<file path="config.mk">
export PLATFORM = ihp-sg13g2
export DESIGN_NAME = inv_mix_col_seq
export DESIGN_NICKNAME = d
export VERILOG_FILES = /design/src/rtl/aes_pkg.sv /design/src/rtl/inv_mix_col_seq_invmixcol32.sv /design/src/rtl/inv_mix_col_seq.sv
export SDC_FILE = /design/constraint.sdc
export NUM_CORES = 1
export LEC_CHECK = 0
export BUFFER_PORTS_ARGS = -buffer_cell sg13g2_buf_4
export CORE_UTILIZATION = 56
export DETAILED_ROUTE_END_ITERATION = 12
export PLACE_DENSITY = 0.78
export SETUP_SLACK_MARGIN = 0.4
export SYNTH_ARGS = -nofsm -noshare
export SYNTH_HDL_FRONTEND = slang
export SYNTH_SLANG_ARGS = --single-unit
</file>
<file path="constraint.sdc">
create_clock -name clk -period 6.6 [get_ports clk]
set_clock_uncertainty 0.15 [all_clocks]
set_input_delay 0.66 -clock clk [delete_from_list [all_inputs] [get_ports clk]]
set_output_delay 0.66 -clock clk [all_outputs]
set_load 0.005 [all_outputs]
</file>
<file path="src/rtl/aes_pkg.sv">
// Shared AES types and constants for the decryption round path.
package aes_pkg;

    localparam int NUM_COLS = 4;

    typedef logic [31:0]  word_t;
    typedef logic [127:0] block_t;
    typedef logic [1:0]   col_idx_t;

    typedef enum logic [1:0] {
        IDLE,
        COMPUTE,
        DONE
    } imc_state_t;

    localparam col_idx_t LAST_COL = col_idx_t'(NUM_COLS - 1);

    // Bit offset of the LSB of column c inside a block; column 0 sits at the MSBs.
    // For a 2-bit index, ~c equals 3 - c, so {~c, 5'd0} is (3 - c) * 32.
    function automatic logic [6:0] col_lsb(input col_idx_t c);
        return {~c, 5'd0};
    endfunction

endpackage

</file>
<file path="src/rtl/inv_mix_col_seq_invmixcol32.sv">
// Combinational InvMixColumns on one 32-bit column (byte 0 at the MSBs).
module invMixCol32
    import aes_pkg::*;
(
    input  logic [31:0] word,
    output logic [31:0] mixed32
);

    // Multiply by x in GF(2^8) modulo x^8 + x^4 + x^3 + x + 1.
    function automatic logic [7:0] xt(input logic [7:0] b);
        return {b[6:0], 1'b0} ^ (b[7] ? 8'h1b : 8'h00);
    endfunction

    function automatic logic [7:0] mul9(input logic [7:0] b);
        return xt(xt(xt(b))) ^ b;
    endfunction

    function automatic logic [7:0] mul11(input logic [7:0] b);
        return xt(xt(xt(b)) ^ b) ^ b;
    endfunction

    function automatic logic [7:0] mul13(input logic [7:0] b);
        return xt(xt(xt(b) ^ b)) ^ b;
    endfunction

    function automatic logic [7:0] mul14(input logic [7:0] b);
        return xt(xt(xt(b) ^ b) ^ b);
    endfunction

    logic [7:0] a0, a1, a2, a3;

    // Apply the inverse MixColumns matrix {0e 0b 0d 09} in circulant form.
    always_comb begin
        a0 = word[31:24];
        a1 = word[23:16];
        a2 = word[15:8];
        a3 = word[7:0];
        mixed32[31:24] = mul14(a0) ^ mul11(a1) ^ mul13(a2) ^ mul9(a3);
        mixed32[23:16] = mul9(a0)  ^ mul14(a1) ^ mul11(a2) ^ mul13(a3);
        mixed32[15:8]  = mul13(a0) ^ mul9(a1)  ^ mul14(a2) ^ mul11(a3);
        mixed32[7:0]   = mul11(a0) ^ mul13(a1) ^ mul9(a2)  ^ mul14(a3);
    end

endmodule

</file>
<file path="src/rtl/inv_mix_col_seq.sv">
// Sequenced InvMixColumns: one column per cycle through a single shared
// invMixCol32, with a per-packet bypass for the final decryption round.
module inv_mix_col_seq
    import aes_pkg::*;
(
    input  logic         clk,
    input  logic         rst,
    input  logic         in_valid,
    input  logic [127:0] in_packet,
    input  logic         in_bypass,
    output logic         in_ready,
    output logic         out_valid,
    output logic [127:0] out_packet,
    input  logic         out_ready,
    output logic         busy
);

    imc_state_t state, state_nxt;
    col_idx_t   col;
    block_t     work;
    word_t      col_in;
    word_t      col_out;
    logic       accept;

    assign accept = in_valid && in_ready;
    assign col_in = work[col_lsb(col) +: 32];

    invMixCol32 u_imc (
        .word    (col_in),
        .mixed32 (col_out)
    );

    // State register.
    always_ff @(posedge clk or posedge rst) begin
        if (rst) begin
            state <= IDLE;
        end else begin
            state <= state_nxt;
        end
    end

    // Next-state and handshake outputs; in_ready follows out_ready in DONE
    // so a new packet can enter in the same cycle the old result leaves.
    always_comb begin
        state_nxt = state;
        in_ready  = 1'b0;
        out_valid = 1'b0;
        busy      = 1'b0;
        case (state)
            IDLE: begin
                in_ready = 1'b1;
                if (in_valid) begin
                    state_nxt = in_bypass ? DONE : COMPUTE;
                end
            end
            COMPUTE: begin
                busy = 1'b1;
                if (col == LAST_COL) begin
                    state_nxt = DONE;
                end
            end
            DONE: begin
                out_valid = 1'b1;
                in_ready  = out_ready;
                if (out_ready) begin
                    if (in_valid) begin
                        state_nxt = in_bypass ? DONE : COMPUTE;
                    end else begin
                        state_nxt = IDLE;
                    end
                end
            end
            default: begin
                state_nxt = IDLE;
            end
        endcase
    end

    // Work register, column counter and result register; accepts never
    // coincide with COMPUTE, so the two write sources are exclusive.
    always_ff @(posedge clk or posedge rst) begin
        if (rst) begin
            work       <= '0;
            out_packet <= '0;
            col        <= '0;
        end else begin
            if (accept && !in_bypass) begin
                work <= in_packet;
                col  <= '0;
            end
            if (accept && in_bypass) begin
                out_packet <= in_packet;
            end
            if (state == COMPUTE) begin
                out_packet[col_lsb(col) +: 32] <= col_out;
                col <= (col == LAST_COL) ? '0 : col + col_idx_t'(1);
            end
        end
    end

endmodule

</file>
==> out/qor.csv, run 1 <==
metric,value,unit
status,completed,
yosysUniqueCellTypes,23,
grt_max_degree,9,
slew_viol_final,0,
slew_headroom,0.820,
postCtsSetupBuffers,0,
max_stage_delay,0.43,ns
drt-initial-drc-count,687,
finalWeightedCongestion,0.586,
grt_use_metal4,0.000757,
r2r_cells,10,
path_cells,"buf_1, buf_1, mux4_1, xnor2_1, xnor2_1, xnor2_1, xnor2_1, xnor2_1, xnor2_1, o21ai_1",
synth_largest_area_cell,dfrbpq_1,
die_h,240,um
synth_area_per_cell,21.0,um^2
synth_area_leaders,"dfrbpq_1 54%, xnor2_1 11%, mux2_1 9.9%, nand2_1 7.4%, a22oi_1 5.9%",
syn_inst,1121,
dp_hpwl,45000,um
drc,0,
dieWidth,240,um
finalSetupViolCount,0,
crit_path_max_fanout,8,
fin_crit_sh,0.505,
critPathKind,flop to flop,
dr.pass1.iters,4,
dpl_cell_area,27600,um^2
die_area,57700,um^2
grt_overflow,0,
required,6.63,ns
synth_common_cells,"260 x dfrbpq_1, 239 x nand2_1, 180 x xnor2_1",
holdWs,0.164,ns
clk_path_buf_depth,3,
cp_top_family,XOR/XNOR gates,
cts_made_buffers,42,
cts_root_buf,buf_8,
drive_gt1_frac,0.212,
cts_hold_buf,0,
grt.busiest_layer,Metal2,
grt_pass1_vias,10400,
setup-tns-final,0,ns
drtAntennaViolNets,0,
via_per_inst,6.64,
drv_fanout,0,
rsz0062_at_grt,no,
clkTransAtPathRegs,0.02,ns
clock_sinks,260,
cp.depth,10,
hold_class,flop to flop,
design_area,29600,um^2
wirelength,56200,um
syn_nets,1254,
grt_pass1_wl,83400,um
netlist_area,23600,um^2
vias,9800,
initial_utilization,0.576,
fin_ws,3.27,ns
wl_per_cell,38.1,um
end_kind,flop,
rows,53,
tap_cells,0,
io_pins,264,
cts_tree,done,
core_area,41000,um^2
clkLatencyLatePin,0.31,ns
yosysWarningCount,1,
track_usage,0.128,
place_ws,3.29,ns
period_needed,3.33,ns
yosysSeqAreaShare,0.540,
maxCapViolCount,0,
tightest_slew,0.451,ns
grtUsagemetal3,0.206,
slowest_stage,mux4_1,
worstHoldPathCells,1,
hold_violations,0,
cts_resized,0,
antenna_cells,0,
grt_util_metal2,0.315,
synth-main-ff-cell,dfrbpq_1,
fmax,300,MHz
port_buffers,263,
crit_buf_inv,2,
htree_levels,3,
arrival,3.36,ns
yosysTopAreaCellShare,0.540,
critPathMostFrequentCell,xnor2_1,
ys_ff_latch,260,
layout.nets,1603,
startpoint_type,flop,
antenna_found_initial,0,
synth.most_common_cell,dfrbpq_1,
synthToLayoutAreaGrowth,25.6,%
-- cell usage in the layout (no fill, tap or decap), drive strengths merged --
master	instances
nor2	7
or2	1
and2	1
xnor2	180
nor2b	4
nand2b	1
mux4	32
a22oi	128
a21oi	1
a21o	2
buf	436
o21ai	13
nand2	239
inv	3
nand3	1
xor2	37
mux2	128
dfrbpq	260
and3	2
-- cell families after synthesis --
group                  Yosys count  share of synthesized area
AO/OA/AOI/OAI                  144                     0.0654
XOR/XNOR                       217                      0.134
buffers and inverters           84                     0.0306
flip-flops                     260                      0.540
multiplexers                   160                      0.150
AND/OR/NAND/NOR                256                     0.0799
-- per-stage QoR --
step / utilization / cells
2_1_floorplan: - / 1121
3_3_place_gp: 0.673 / 1426
3_5_place_dp: 0.673 / 1426
4_1_cts: 0.723 / 1476
5_1_grt: 0.723 / 1476
6_report: 0.723 / 1476
-- final cells by class --
class / count / area, um^2
sequential: 260 / 12700
inverter: 2 / 10.9
multi-input combinational: 777 / 10100
timing repair buffer: 387 / 4720
clock buffer: 49 / 2030
fill: 1700 / 11300
clock inverter: 1 / 10.9
-- per-layer routing --
layer   share of wire  routed length, um
Metal2           0.51              28400
Metal5       0.000089                  5
Metal4          0.035               1990
Metal3           0.46              25800
-- path summary, 6_finish.rpt --
path,from,slack [ns],to
hold reg to reg,work[54]$_DFFE_PP0P_,0.16,work[54]$_DFFE_PP0P_
hold / removal,work[54]$_DFFE_PP0P_,0.16,work[54]$_DFFE_PP0P_
setup reg to reg,col[0]$_DFFE_PP0P_,3.27,out_packet[44]$_DFF_PP0_
setup / recovery,col[0]$_DFFE_PP0P_,3.27,out_packet[44]$_DFF_PP0_
min in group asynchronous,rst,0.45,out_packet[127]$_DFF_PP0_
max in group asynchronous,rst,4.19,out_packet[16]$_DFF_PP0_
-- registers in the layout, summed over array words and instances, names as in the netlist --
signal,cells
col,2
out_packet,128
state,2
work,128
Power of run 1 is not shown: default switching activity piles up to over one toggle a cycle in this logic, so the estimate is an artifact.
==> run 2, diff against run 1 <==
==> constraint.sdc (replaced) <==
create_clock -name clk -period 3.27 [get_ports clk]
set_clock_uncertainty 0.15 [all_clocks]
set_input_delay 0.327 -clock clk [delete_from_list [all_inputs] [get_ports clk]]
set_output_delay 0.327 -clock clk [all_outputs]
set_load 0.005 [all_outputs]
==> out/qor.csv, run 2 (synthesis gave the netlist of run 1 again) <==
metric,value,unit
status,completed,
startpoint_type,flop,
dp.cells,1438,
fin_crit_sh,0.835,
core_area,41000,um^2
clkTransAtPathRegs,0.03,ns
finalWeightedCongestion,0.572,
path_cells,"buf_2, buf_4, mux4_1, xnor2_1, xnor2_1, xnor2_1, xnor2_1, xnor2_1, nand2_1, nand2_1",
finalSetupViolCount,0,
io_pins,264,
dp_hpwl,46000,um
port_buffers,263,
clkLatencyLatePin,0.30,ns
layout_commonest_cell,buf_4,
cts_made_buffers,42,
via_per_inst,6.67,
cp_top_family,XOR/XNOR gates,
slew_headroom,0.747,
antenna_found_initial,0,
cts_root_buf,buf_8,
die_area,57700,um^2
critPathMostFrequentCell,xnor2_1,
hold_class,input pin to flop,
track_usage,0.129,
die_h,240,um
cts_tree,done,
top_regs,"out_packet (128), work (128)",
required,3.30,ns
arrival,2.76,ns
grt_pass1_vias,10500,
grt_max_degree,9,
rows,53,
grt_overflow,0,
layout.nets,1622,
drtAntennaViolNets,0,
clk_path_buf_depth,3,
crit_buf_inv,2,
drv_fanout,0,
fmax,366,MHz
hold_violations,0,
drive_gt1_frac,0.217,
vias,9972,
antenna_cells,0,
period_needed,2.73,ns
drt-initial-drc-count,648,
max_stage_delay,0.34,ns
maxCapViolCount,0,
fin_cells,1495,
wl_per_cell,38.1,um
rsz0062_at_grt,no,
end_kind,flop,
synthToLayoutAreaGrowth,26.4,%
dr.pass1.iters,4,
critPathKind,flop to flop,
crit_path_max_fanout,8,
initial_utilization,0.576,
clock_sinks,260,
dieWidth,240,um
setup-tns-final,0,ns
wirelength,56900,um
slew_viol_final,0,
drc,0,
slowest_stage,dfrbpq_1,
cts_resized,0,
htree_levels,3,
mostFrequentLayoutCells,"265 x buf_4, 260 x dfrbpq_1, 239 x nand2_1, 180 x xnor2_1, 132 x buf_1",
grt_pass1_wl,84300,um
tightest_slew,0.635,ns
tap_cells,0,
==> run 2: path summary, 6_finish.rpt <==
| kind | startpoint | end | slack [ns] | cells past startpoint |
|---|---|---|---|---|
| min in group asynchronous | rst | out_packet[76]$_DFF_PP0_ | 0.12 | 2 |
| worst min-delay path | in_packet[83] | work[83]$_DFFE_PP0P_ | 0.07 | 2 |
| worst max-delay path | col[0]$_DFFE_PP0P_ | out_packet[123]$_DFF_PP0_ | 0.54 | 10 |
| worst max register to register | col[0]$_DFFE_PP0P_ | out_packet[123]$_DFF_PP0_ | 0.54 | 10 |
| worst min register to register | work[86]$_DFFE_PP0P_ | work[86]$_DFFE_PP0P_ | 0.16 | 1 |
| max in group asynchronous | rst | work[7]$_DFFE_PP0P_ | 1.86 | 6 |
==> run 2: through the flow <==
step	hold slack (ns)	utilization	area, um^2	setup WS [ns]
2_1_floorplan	0.149	-	23600	1.22
5_1_grt	0.0241	0.727	29800	0.402
3_3_place_gp	0.157	0.676	27700	0.550
6_report	0.0707	0.727	29800	0.538
3_5_place_dp	0.161	0.676	27700	0.531
4_1_cts	0.0422	0.726	29700	0.522
==> run 2: what timing repair did <==
item / in CTS / in global routing
endpoints found under the hold margin: 0 / 0
hold buffers: 0 / 0
endpoints found under the setup margin: 0 / 14
setup buffers: 0 / 7
==> run 2: cell type report <==
class / instances / area, um^2
Clock inverter: 1 / 10.9
Clock buffer: 49 / 2030
Sequential cell: 260 / 12700
Inverter: 2 / 16.3
Fill cell: 1682 / 11200
Multi-Input combinational cell: 777 / 10100
Timing Repair Buffer: 406 / 4890
==> run 2: layer usage <==
layer	GRT usage	routed length, um	vias up	part of all wire
Metal5	0	0	-	0
Metal3	0.208	26000	276	0.46
Metal2	0.312	28700	4830	0.50
Metal4	0.00575	2270	0	0.040
Metal1	-	-	4866	-
Power of run 2 is left out for the same reason.
